File: config.mk
export PLATFORM = ihp-sg13g2
export DESIGN_NAME = fir_interp_x2_tx
export DESIGN_NICKNAME = d
export VERILOG_FILES = /design/src/rtl/fir_interp_pkg.sv /design/src/rtl/fir_interp_x2_tx_sat_round_q15.sv /design/src/rtl/fir_interp_x2_tx.sv
export SDC_FILE = /design/constraint.sdc
export NUM_CORES = 1
export LEC_CHECK = 0
export BUFFER_PORTS_ARGS = -buffer_cell sg13g2_buf_2
export CAP_MARGIN = 10
export CORE_MARGIN = 20
export CORE_UTILIZATION = 40
export DETAILED_ROUTE_END_ITERATION = 10
export GPL_TIMING_DRIVEN = 0
export PLACE_DENSITY = 0.52
export REMOVE_ABC_BUFFERS = 1
export SLEW_MARGIN = 20
export SYNTH_ARGS = -nofsm -noshare
export SYNTH_HDL_FRONTEND = slang
export SYNTH_SLANG_ARGS = --single-unit
File: constraint.sdc
create_clock -name clk -period 7.6 [get_ports clk]
set_clock_uncertainty 0.1 [all_clocks]
set_input_delay 1.14 -clock clk [delete_from_list [all_inputs] [get_ports clk]]
set_output_delay 1.14 -clock clk [all_outputs]
set_load 0.05 [all_outputs]
File: src/rtl/fir_interp_pkg.sv
// Shared definitions for the x2 polyphase interpolator and its output stage.
// Holds sample/fraction widths, round/saturate constants, the FSM state enum
// and the three 16-entry coefficient ROMs (h[0..15], even index = phase 0).
package fir_interp_pkg;

    localparam int unsigned SAMPLE_W  = 16;
    localparam int unsigned COEF_FRAC = 15;
    localparam int unsigned ROM_DEPTH = 16;
    localparam int unsigned ROM_AW    = 4;

    localparam int ROUND_CONST = 1 << (COEF_FRAC - 1);
    localparam int SAT_MAX     = 32767;
    localparam int SAT_MIN     = -32768;

    typedef enum logic [2:0] {
        S_IDLE,
        S_MAC0,
        S_OUT0,
        S_MAC1,
        S_OUT1
    } state_t;

    typedef logic signed [15:0] coef_rom_t [ROM_DEPTH];

    // Symmetric 16-tap 20 kHz low-pass; each phase sums to 32768 (unity per phase).
    localparam coef_rom_t COEF_LPF_20K = '{
        -16'sd176, -16'sd456, -16'sd412,  16'sd617,
         16'sd2910, 16'sd6583, 16'sd10551, 16'sd13151,
         16'sd13151, 16'sd10551, 16'sd6583, 16'sd2910,
         16'sd617, -16'sd412, -16'sd456, -16'sd176
    };

    localparam coef_rom_t COEF_FLAT  = '{default: 16'sd4096};
    localparam coef_rom_t COEF_GAIN2 = '{default: 16'sd8192};

    // ROM lookup: sel 1 = flat, 2 = gain-2, anything else = production LPF.
    function automatic logic signed [15:0] coef_at(input int unsigned sel,
                                                   input logic [ROM_AW-1:0] idx);
        case (sel)
            1:       coef_at = COEF_FLAT[idx];
            2:       coef_at = COEF_GAIN2[idx];
            default: coef_at = COEF_LPF_20K[idx];
        endcase
    endfunction

endpackage

File: src/rtl/fir_interp_x2_tx_sat_round_q15.sv
// Registered round-half-up and saturate from a wide Q15 accumulator to 16 bits.
// Ports: clk, rst (sync, active-high), en (capture strobe), acc (accumulator),
//        data (rounded/saturated sample, held between strobes), valid (1-cycle pulse).
module sat_round_q15
    import fir_interp_pkg::*;
#(
    parameter int unsigned ACC_W = 35
) (
    input  logic                       clk,
    input  logic                       rst,
    input  logic                       en,
    input  logic signed [ACC_W-1:0]    acc,
    output logic signed [SAMPLE_W-1:0] data,
    output logic                       valid
);

    localparam int unsigned SUM_W = ACC_W + 1;
    localparam int unsigned SHR_W = SUM_W - COEF_FRAC;

    logic signed [SUM_W-1:0]    rounded;
    logic signed [SHR_W-1:0]    shifted;
    logic signed [SAMPLE_W-1:0] sat_val;

    // One extra bit of headroom keeps the rounding add from wrapping.
    always_comb begin
        rounded = SUM_W'(acc) + SUM_W'(ROUND_CONST);
        shifted = SHR_W'(rounded >>> COEF_FRAC);
        if (shifted > SHR_W'(SAT_MAX)) begin
            sat_val = SAMPLE_W'(SAT_MAX);
        end else if (shifted < SHR_W'(SAT_MIN)) begin
            sat_val = SAMPLE_W'(SAT_MIN);
        end else begin
            sat_val = shifted[SAMPLE_W-1:0];
        end
    end

    always_ff @(posedge clk) begin
        if (rst) begin
            data  <= '0;
            valid <= 1'b0;
        end else begin
            valid <= en;
            if (en) begin
                data <= sat_val;
            end
        end
    end

endmodule

File: src/rtl/fir_interp_x2_tx.sv
// x2 polyphase FIR interpolator for the TX path, one shared multiply-accumulate.
// Each accepted sample produces two outputs: y0 (even taps) then y1 (odd taps).
// Ports: clk, rst (sync, active-high), in_data/in_valid/in_ready (input handshake),
//        out_data/out_valid (rounded, saturated output with 1-cycle strobe).
module fir_interp_x2_tx
    import fir_interp_pkg::*;
#(
    parameter int unsigned TAPS_PER_PHASE = 8,
    parameter int unsigned COEF_W         = 16,
    parameter int unsigned COEF_SET       = 0
) (
    input  logic                       clk,
    input  logic                       rst,
    input  logic signed [SAMPLE_W-1:0] in_data,
    input  logic                       in_valid,
    output logic                       in_ready,
    output logic signed [SAMPLE_W-1:0] out_data,
    output logic                       out_valid
);

    localparam int unsigned P      = TAPS_PER_PHASE;
    localparam int unsigned CNT_W  = (P > 1) ? $clog2(P) : 1;
    localparam int unsigned PROD_W = SAMPLE_W + COEF_W;
    localparam int unsigned ACC_W  = PROD_W + $clog2(P);

    state_t                     state;
    logic [CNT_W-1:0]           tap;
    logic signed [SAMPLE_W-1:0] dline [P];
    logic signed [ACC_W-1:0]    acc;
    logic signed [COEF_W-1:0]   coef;
    logic signed [SAMPLE_W-1:0] tap_x;
    logic signed [PROD_W-1:0]   prod;
    logic                       phase;
    logic                       accept;
    logic                       last_tap;
    logic                       out_en;

    // Ready only in IDLE and never while reset is asserted.
    assign in_ready = (state == S_IDLE) && !rst;
    assign accept   = in_valid && in_ready;
    assign phase    = (state == S_MAC1);
    assign last_tap = (tap == CNT_W'(P - 1));
    assign out_en   = (state == S_OUT0) || (state == S_OUT1);

    // Coefficient index 2k+phase is simply {k, phase}.
    always_comb begin
        coef  = COEF_W'(coef_at(COEF_SET, ROM_AW'({tap, phase})));
        tap_x = dline[tap];
        prod  = PROD_W'(coef) * PROD_W'(tap_x);
    end

    always_ff @(posedge clk) begin
        if (rst) begin
            state <= S_IDLE;
            tap   <= '0;
            acc   <= '0;
            for (int i = 0; i < int'(P); i++) begin
                dline[i] <= '0;
            end
        end else begin
            case (state)
                S_IDLE: begin
                    if (accept) begin
                        dline[0] <= in_data;
                        for (int i = 1; i < int'(P); i++) begin
                            dline[i] <= dline[i-1];
                        end
                        acc   <= '0;
                        tap   <= '0;
                        state <= S_MAC0;
                    end
                end
                S_MAC0, S_MAC1: begin
                    acc <= acc + ACC_W'(prod);
                    if (last_tap) begin
                        tap   <= '0;
                        state <= (state == S_MAC0) ? S_OUT0 : S_OUT1;
                    end else begin
                        tap <= tap + CNT_W'(1);
                    end
                end
                S_OUT0: begin
                    acc   <= '0;
                    state <= S_MAC1;
                end
                S_OUT1: begin
                    state <= S_IDLE;
                end
                default: begin
                    state <= S_IDLE;
                end
            endcase
        end
    end

    // Output stage samples acc during OUT0/OUT1, before the clear lands.
    sat_round_q15 #(
        .ACC_W (ACC_W)
    ) u_sat_round (
        .clk   (clk),
        .rst   (rst),
        .en    (out_en),
        .acc   (acc),
        .data  (out_data),
        .valid (out_valid)
    );

endmodule

==> out/qor.csv, run 1 <==
stage;metric;value;unit
sta;Final Slew Violations;0;
yosys;post-synthesis cell area;43600;µm²
layout;area of the multi-input gates;30500;µm²
placement;placed cell count;3792;
sta;worst hold slack;0.186;ns
power;Sw Share;44.2;%
sta;Hold Violations, Final;0;
sta;Final period util;91.3;%
power;Net Sw Power;4000;µW
yosys;count of state elements after synthesis;189;
worst_setup_path;R2R depth;38;
sta;worst relative slew slack;67.4;%
clock_network;htree depth;5;
placement;port buffer count;36;
sta;TNS Setup;0;ns
detailed_routing;Avg WL per Cell;27.1;µm
floorplan;die area;137000;µm²
hold_path;hold path cells;2;
worst_setup_path;CP Capture Type;flop;
detailed_routing;drt pass-1 iters;5;
power;Clock Power Share;14.8;%
global_route;initial antenna violation count;1;
layout;final core area utilization;43.5;%
layout;# fillers;6826;
global_route;gr ovfl total;0;
worst_setup_path;slack of the worst reg-to-reg path;0.66;ns
power;Comb pwr share;68.9;%
detailed_routing;drt via density;6.30;
worst_setup_path;Worst Path Max Fanout;8;
sta;Tmin final;6.94;ns
layout;Layout Cells excl Fill;3848;
power;Sequential Power Share;16.3;%
clock_network;total CTS buffers;49;
detailed_routing;WL Metal2;51300;µm
placement;final HPWL from detailed placement;84600;µm
worst_setup_path;Worst Path Arrival;7.01;ns
clock_network;TritonCTS Sinks;189;
floorplan;number of tapcells;0;
power;Max VDD drop;28.9;mV
worst_setup_path;Setup crit start kind;flop;
detailed_routing;Iter 0 DRT Violations;1468;
sta;fmax;144;MHz
detailed_routing;Metal3 wire length;47600;µm
global_route;first-pass GRT wire length;159000;µm
status;status;finished with violations;
detailed_routing;Remaining DRCs;0;
yosys;post-synthesis sequential area ratio;21.3;%
floorplan;DIE WIDTH;370;µm
yosys;Unique masters post-synth;39;
power;Int Pwr;5030;µW
sta;final setup violation count;0;
layout;Reg area;9260;µm²
floorplan;Initial Util;40.6;%
detailed_routing;DR vias;24300;
yosys;gate count of the mapped netlist;3608;
global_route;vias in the first global route;23500;
detailed_routing;Post-Route WL;104000;µm
clock_network;CTS root buf;buf_16;
layout;ratio of cells with drive above 1 in the final layout;2.91;%
clock_network;Clock transition at path regs;0.02;ns
floorplan;Core Region;107000;µm²
sta;max-fanout violation count;1;
hold_path;Hold Crit Start;dline[4][7];
floorplan;num ports;37;
status;failing checks;max-fanout violations;
detailed_routing;post-route ant nets;0;
clock_network;clk buf depth;3;
floorplan;Placement Rows;86;
worst_setup_path;kind of critical path;flop to flop;
power;Leak;3.96;µW
global_route;largest net degree at the start of global routing;17;
sta;Worst-Margin Slew;0.818;ns
floorplan;Die Y;370;µm
layout;most common cell after layout, fill and taps aside;nand2_1;
clock_network;CTS tree;built;
worst_setup_path;slowest stage delay, CP;0.35;ns
power;power per cell area;194;nW/µm²
worst_setup_path;Worst EP required;7.68;ns
hold_path;Hold WC Path Type;flop to flop;
yosys;yosys warns;1;
global_route;GRT Total Usage;9.77;%
layout;# diodes;0;
placement;Place WS;0.219;ns
run;max-cap viol count;0;
yosys;syn_area_per_cell;12.1;µm²
placement;GPL Wtd Cong;0.466;
clock_network;Clock Latency Late Sink;0.31;ns
sta;fin worst setup slack;0.663;ns
worst_setup_path;CP max-delay cell;buf_1;
yosys;ys flop type;dfrbpq_1;
sta;RSZ-0062 raised after global routing;false;
worst_setup_path;CP dominant cell by count;o21ai_1;
layout;Nets;3866;
layout;Synth-to-Final Area Change;7.05;%
detailed_routing;DR WL Metal4;5390;µm
layout;most frequent cells in the layout;nand2_1, xnor2_1, o21ai_1;
-- cell usage after synthesis, drive strengths merged, types with 88 or more instances --
cell,number,share of area (%)
nand2b,184,3.8
inv,105,1.3
xnor2,422,14
nand2,537,9.0
a21oi,241,5.1
o21ai,416,8.7
dfrbpq,189,21
nand3,106,2.2
buf,357,7.4
nor2,317,5.3
a22oi,88,2.2
xor2,108,3.6
-- cells by family (layout without fill, tap and decap cells) --
family          after synthesis  in the layout  synth area share, %
other cells                   1            189               0.0167
compound gates              885            885                 20.3
flops                       189            189                 21.3
xor+xnor                    530            530                 17.7
mux                          90             90                 4.57
simple gates               1451           1451                 27.5
buf+inv                     462            514                 8.70
-- final timing paths --
check	end
worst max-delay path	acc[33]
worst min-delay path	dline[5][7]
worst max register to register	acc[33]
worst min register to register	dline[5][7]
-- worst max-delay path: cells and delay by family, from the launching register on --
| kind | cells | cell delay (ns) |
|---|---|---|
| xor gates and xnor gates | 7 | 1.22 |
| DFF | 1 | 0.17 |
| buffers and inverters | 8 | 1.75 |
| and+or+nand+nor | 6 | 1.07 |
| muxes | 2 | 0.43 |
| AOI/OAI and AO/OA | 15 | 2.05 |
-- repair_timing --
action | CTS | global route
hold endpoints to repair | 0 | 0
endpoints found under the setup margin | 0 | 5
hold buffers | 0 | 0
setup buffers | 0 | 4
resized for setup | 0 | 1
-- flip-flops by register name, summed over array words and instances (netlist names), named ones only --
signal and cells:
acc 35, u_sat_round.valid 1, state 3, dline 128, tap 3, u_sat_round.data 16
-- power by group through the flow --
stage,sequential (µW),clock (µW),combinational [µW]
floorplan,1500,0,4910
global placement,1520,0,5790
detailed placement,1480,0,6030
CTS,1470,1370,6060
global route,1480,1410,6940
finish,1470,1340,6230
-- routing by layer --
layer   track usage [%]  share of wire (%)
Metal4            0.246                5.2
Metal2             23.2                 49
Metal3             16.3                 46
Metal5                0              0.020
-- area by class of cell --
type                       instances  share of cell area [%]
clock buffer                      49                    4.77
clock inverter                     3                  0.0350
inverter                         105                    1.23
multi-input combinational       2956                    65.4
sequential                       189                    19.9
tie                              189                    2.94
timing repair buffer             357                    5.73
-- through the flow --
stage,power [µW],cell area (µm²)
after floorplan,6400,41700
after global placement,7310,42000
after detailed placement,7510,44300
after CTS,8900,46600
after global routing,9820,46600
final,9040,46600
No activity file was read; power rests on OpenSTA's default activity.
==> run 2, diff against run 1 <==
Settings changed: CELL_PAD_IN_SITES_DETAIL_PLACEMENT set to 1, CELL_PAD_IN_SITES_GLOBAL_PLACEMENT set to 1, PLACE_DENSITY 0.52 to unset, PLACE_DENSITY_LB_ADDON set to 0.12.
==> run 2 against run 1 <==
  * Clock power about the same
  * Final cell count about the same
  * Power up 0.99%
  * Utilization unchanged
  * The flow still finishes with violations (max-fanout violations)
  * Register-to-register slack worse by 0.03 ns
  * Critical path depth down 2
  * Critical endpoint unchanged
  * Die area unchanged
  * Count of clock-buffer cells in the layout unchanged
  * Maximum frequency down 0.47%
  * Largest cell class unchanged
  * Global-route usage up 1.0 points
  * Wire length up 11%
==> out/qor.csv, run 2 (synthesis results as in run 1) <==
stage;metric;value;unit;change
sta;worst hold slack;0.178;ns;-0.00791 ns
layout;Nets;3867;;+0.026%
hold_path;Hold WC Path Type;flop to flop;;
placement;final HPWL from detailed placement;94400;µm;+12%
placement;Place WS;-0.0813;ns;-0.300 ns
detailed_routing;drt pass-1 iters;7;;+2
sta;max-fanout violation count;1;;unchanged
sta;fin worst setup slack;0.630;ns;-0.0330 ns
status;status;finished with violations;;
placement;GPL Wtd Cong;0.464;;-0.47%
sta;fmax;143;MHz;-0.47%
layout;# fillers;8077;;+18%
floorplan;Die Y;370;µm;unchanged
layout;# diodes;0;;unchanged
clock_network;TritonCTS Sinks;189;;unchanged
layout;max reg flops;128;;unchanged
global_route;vias in the first global route;24900;;+5.9%
clock_network;Clock Latency Late Sink;0.33;ns;+0.02 ns
detailed_routing;Metal3 wire length;50300;µm;+5.8%
layout;Synth-to-Final Area Change;7.05;%;unchanged
layout;ratio of cells with drive above 1 in the final layout;2.99;%;+0.077 points
worst_setup_path;CP delay by family, top;compound AO/OA/AOI/OAI gates;;
clock_network;Clock transition at path regs;0.02;ns;about the same
placement;port buffer count;36;;unchanged
clock_network;CTS root buf;buf_16;;
power;Leak;3.60;µW;-9.2%
global_route;gr ovfl total;0;;unchanged
global_route;first-pass GRT wire length;176000;µm;+10%
worst_setup_path;Buf/Inv on CP;6;;-2
layout;Largest Register;dline;;
detailed_routing;DR vias;24800;;+2.3%
sta;Final period util;91.7;%;+0.43 points
floorplan;Initial Util;40.6;%;unchanged
run;max-cap viol count;0;;unchanged
power;power per cell area;196;nW/µm²;+0.99%
worst_setup_path;Setup crit start kind;flop;;
worst_setup_path;CP Capture Type;flop;;
global_route;initial antenna violation count;0;;-1
global_route;GRT Total Usage;10.8;%;+1.0 points
power;Max VDD drop;8.77;mV;-70%
floorplan;DIE WIDTH;370;µm;unchanged
worst_setup_path;Worst Path Max Fanout;8;;unchanged
detailed_routing;WL Metal2;60100;µm;+17%
detailed_routing;Post-Route WL;116000;µm;+11%
detailed_routing;drt via density;6.44;;+2.2%
sta;Final Slew Violations;0;;unchanged
clock_network;htree depth;5;;unchanged
layout;most frequent cells in the layout;nand2_1, xnor2_1, o21ai_1;;
layout;final core area utilization;43.5;%;unchanged
power;Total Power;9130;µW;+0.99%
detailed_routing;post-route ant nets;0;;unchanged
worst_setup_path;slowest stage delay, CP;0.64;ns;+0.29 ns
sta;Hold Violations, Final;0;;unchanged
floorplan;die area;137000;µm²;unchanged
sta;final setup violation count;0;;unchanged
layout;most common cell after layout, fill and taps aside;nand2_1;;
status;failing checks;max-fanout violations;;
detailed_routing;Remaining DRCs;0;;unchanged
floorplan;number of tapcells;0;;unchanged
floorplan;Core Region;107000;µm²;unchanged
clock_network;total CTS buffers;49;;unchanged
detailed_routing;Iter 0 DRT Violations;1566;;+6.7%
worst_setup_path;kind of critical path;flop to flop;;
detailed_routing;DR WL Metal4;5000;µm;-7.2%
floorplan;Placement Rows;86;;unchanged
detailed_routing;Avg WL per Cell;30.0;µm;+11%
sta;Tmin final;6.97;ns;+0.0330 ns
worst_setup_path;Worst EP required;7.68;ns;about the same
layout;Top Registers;dline (128), acc (35), u_sat_round.data (16);;
global_route;largest net degree at the start of global routing;17;;unchanged
floorplan;num ports;37;;unchanged
sta;Worst-Margin Slew;0.768;ns;-0.0504 ns
clock_network;CTS tree;built;;
worst_setup_path;CP max-delay cell;nor4_1;;
sta;worst relative slew slack;69.4;%;+2.0 points
sta;RSZ-0062 raised after global routing;false;;
clock_network;clk buf depth;3;;unchanged
worst_setup_path;Worst Path Arrival;7.05;ns;+0.04 ns
## run 2: stage by stage
step | TNS, ns | cells | cell area, µm²
after global routing | 0 | 3849 | 46600
after floorplan | 0 | 3439 | 41700
after detailed placement | -0.143 | 3791 | 44300
after global placement | -28.22 | 3475 | 42000
after CTS | 0 | 3843 | 46600
final | 0 | 3849 | 46600
## run 2: area by class of cell
class | instances | area (µm²) | share of cell area [%]
inverter | 105 | 572 | 1.23
clock inverter | 3 | 16.3 | 0.0350
clock buffer | 49 | 2220 | 4.77
multi-input combinational | 2956 | 30500 | 65.5
sequential | 189 | 9260 | 19.9
tie | 189 | 1370 | 2.94
timing repair buffer | 358 | 2670 | 5.73
## run 2: report_power, final
group / internal (µW) / switching (µW) / total (µW)
clock: 936 / 411 / 1350
sequential: 1440 / 32.7 / 1470
combinational: 2620 / 3680 / 6300
total: 4990 / 4130 / 9130
## run 2: worst paths after layout
check	from	end	slack, ns	cells past startpoint
max reg2reg	flop	acc[33]	0.63	36
max	flop	acc[33]	0.63	36
min	dline[6][0]	dline[7][0]	0.18	2
min reg2reg	dline[6][0]	dline[7][0]	0.18	2
## run 2: timing repair
item	CTS	global route
setup buffers	0	6
gates resized for setup	2	2
hold buffers	0	0
endpoints found under the setup margin	2	5
pin swaps	0	3
## run 2: worst min-delay path: stages, from the launching register on
cell and delay (ns):
dfrbpq_1 0.19, nand2_1 0.04, o21ai_1 0.04
## run 2: metal layers
| layer | track usage [%] | part of all wire (%) | vias up |
|---|---|---|---|
| Metal5 | 0 | 0.061 | - |
| Metal4 | 0.310 | 4.3 | 14 |
| Metal3 | 16.9 | 44 | 730 |
| Metal2 | 26.9 | 52 | 11600 |
| Metal1 | - | - | 12500 |
==> run 3, diff against run 2 <==
Settings changed: CORE_UTILIZATION 40 to 35.
==> run 3 against run 2 <==
  * The run still ends with max-fanout violations unresolved
  * Worst setup slack improved by 0.11 ns
  * Global-route usage decreased by 1.1 points
  * Die area increased by 13%
  * Cell area increased by 0.12%
  * Utilization decreased by 5.4 points
  * Maximum frequency increased by 1.6%
  * Combinational power about the same
  * Non-clock buffer count increased by 5
  * Clock power about the same
  * Largest power group unchanged
  * Highest routed layer unchanged
==> out/qor.csv, run 3 (synthesis results as in run 1) <==
stage;metric;value;unit;change
worst_setup_path;kind of critical path;flop to flop;;
sta;fin worst setup slack;0.742;ns;+0.112 ns
floorplan;Initial Util;35.6;%;-5.1 points
worst_setup_path;CP dominant cell by count;xnor2_1;;
clock_network;htree depth;5;;unchanged
layout;most common cell after layout, fill and taps aside;nand2_1;;
floorplan;Die Y;393;µm;+6.2%
status;failing checks;max-fanout violations;;
sta;Tmin final;6.86;ns;-0.112 ns
power;Net Sw Power;4100;µW;-0.80%
worst_setup_path;CP Capture Type;flop;;
sta;max-fanout violation count;1;;unchanged
floorplan;number of tapcells;0;;unchanged
layout;most frequent cells in the layout;nand2_1, xnor2_1, o21ai_1;;
clock_network;Clock transition at path regs;0.02;ns;about the same
worst_setup_path;Setup crit start;state[0];;
power;Leak;4.55;µW;+26%
floorplan;DIE WIDTH;393;µm;+6.2%
placement;port buffer count;36;;unchanged
placement;Place WS;-0.0124;ns;+0.0689 ns
hold_path;Hold Crit Start;dline[3][2];;
detailed_routing;Post-Route WL;117000;µm;+1.4%
global_route;first-pass GRT wire length;177000;µm;+0.90%
worst_setup_path;Worst EP required;7.68;ns;about the same
sta;Final Slew Violations;0;;unchanged
sta;final setup violation count;0;;unchanged
layout;Top Registers;dline (128), acc (35), u_sat_round.data (16);;
floorplan;die area;154000;µm²;+13%
hold_path;Hold WC Path Type;flop to flop;;
sta;Worst-Margin Slew;0.712;ns;-0.0551 ns
power;Sw Share;44.9;%;-0.28 points
sta;worst hold slack;0.179;ns;+0.000508 ns
layout;Synth-to-Final Area Change;7.18;%;
clock_network;total CTS buffers;49;;unchanged
layout;Largest Register;dline;;
power;Clock Power Share;14.8;%;about the same
detailed_routing;Avg WL per Cell;30.4;µm;+1.2%
floorplan;num ports;37;;unchanged
worst_setup_path;CP max-delay cell;buf_1;;
layout;# fillers;9306;;+15%
sta;fmax;146;MHz;+1.6%
layout;final core area utilization;38.1;%;-5.4 points
clock_network;Clock Latency Late Sink;0.34;ns;about the same
detailed_routing;Remaining DRCs;0;;unchanged
detailed_routing;post-route ant nets;0;;unchanged
global_route;GRT Total Usage;9.71;%;-1.1 points
sta;worst relative slew slack;71.6;%;+2.2 points
global_route;initial antenna violation count;2;;+2
status;status;finished with violations;;
global_route;largest net degree at the start of global routing;17;;unchanged
worst_setup_path;slowest stage delay, CP;0.35;ns;-0.29 ns
power;power per cell area;195;nW/µm²;-0.29%
floorplan;Placement Rows;92;;+7.0%
worst_setup_path;Worst Path Max Fanout;8;;unchanged
clock_network;TritonCTS Sinks;189;;unchanged
detailed_routing;drt pass-1 iters;4;;-3
power;Total Power;9110;µW;-0.17%
power;Comb pwr share;69.1;%;about the same
clock_network;CTS tree;built;;
floorplan;Core Region;123000;µm²;+14%
worst_setup_path;Setup crit start kind;flop;;
hold_path;hold path cells;2;;unchanged
sta;Hold Violations, Final;0;;unchanged
clock_network;hold buffers post-CTS;0;;unchanged
power;Max VDD drop;8.17;mV;-6.8%
placement;GPL Wtd Cong;0.464;;about the same
layout;Nets;3872;;+0.13%
power;Sequential Power Share;16.1;%;about the same
worst_setup_path;R2R depth;38;;+5.6%
placement;final HPWL from detailed placement;96000;µm;+1.7%
clock_network;CTS root buf;buf_16;;
worst_setup_path;Worst Path Arrival;6.94;ns;-0.11 ns
layout;ratio of cells with drive above 1 in the final layout;3.09;%;+0.10 points
power;Int Pwr;5010;µW;+0.33%
detailed_routing;drt via density;6.36;;-1.3%
sta;Final period util;90.2;%;-1.5 points
layout;max reg flops;128;;unchanged
clock_network;clk buf depth;3;;unchanged
global_route;vias in the first global route;24900;;-0.048%
detailed_routing;Iter 0 DRT Violations;1353;;-14%
run;max-cap viol count;0;;unchanged
worst_setup_path;Crit Reg-Reg Startpoint;state[0];;
layout;# diodes;0;;unchanged
detailed_routing;DR vias;24500;;-1.2%
global_route;gr ovfl total;0;;unchanged
-- run 3: changes by cell type in the layout (fill, tap and decap cells not counted) --
cell     delta
nor2b_1     +1
nor2b_2     -1
nor2_1      -1
buf_4       +1
nor2_2      +1
nor4_1      -1
nor4_2      +1
buf_2       +2
buf_1       +2
-- run 3: what timing repair did --
action / 4_1_cts / 5_1_grt
hold endpoints to repair: 0 / 0
setup endpoints to repair: 0 / 8
gates resized for setup: 0 / 7
setup buffers: 0 / 9
-- run 3: per-layer routing --
layer   GRT usage (%)  wire length, µm  vias up
Metal3           15.4            51400      581
Metal2           24.0            61500    11500
Metal4          0.206             4200        3
Metal5              0               14        -
Metal1              -                -    12500
-- run 3: final timing paths --
path                                    end  slack, ns
worst min-delay path            dline[4][2]       0.18
worst max-delay path                acc[33]       0.74
worst max register to register      acc[33]       0.74
worst min register to register  dline[4][2]       0.18
-- run 3: critical path, delay by kind of cell, from the launching register on --
family	cells	cell delay (ns)
AOI/OAI and AO/OA	14	2.01
buffers and inverters	9	1.79
xor gates and xnor gates	10	1.55
and+or+nand+nor	5	1.02
DFF	1	0.25
-- run 3: power by group through the flow --
stage	Sequential, µW	Clock [µW]	Combinational [µW]
floorplan	1500	0	4910
global placement	1520	0	5880
detailed placement	1480	0	6170
CTS	1470	1380	6210
global route	1470	1430	7020
finish	1470	1350	6290
-- run 3: final cells by class --
type	count	area, µm²	share of cell area, %
Tie cell	189	1370	2.94
Multi-Input combinational cell	2956	30500	65.4
Timing Repair Buffer	363	2720	5.82
Inverter	105	572	1.22
Clock inverter	3	16.3	0.0350
Clock buffer	49	2220	4.76
Sequential cell	189	9260	19.8
-- run 3: per-stage QoR --
stage | instance area, µm² | TNS, ns | cells
after detailed placement | 44400 | -0.0198 | 3793
after global placement | 42000 | -33.74 | 3475
after CTS | 46600 | 0 | 3845
final | 46700 | 0 | 3854
after floorplan | 41700 | 0 | 3439
after global routing | 46700 | -0.0127 | 3854
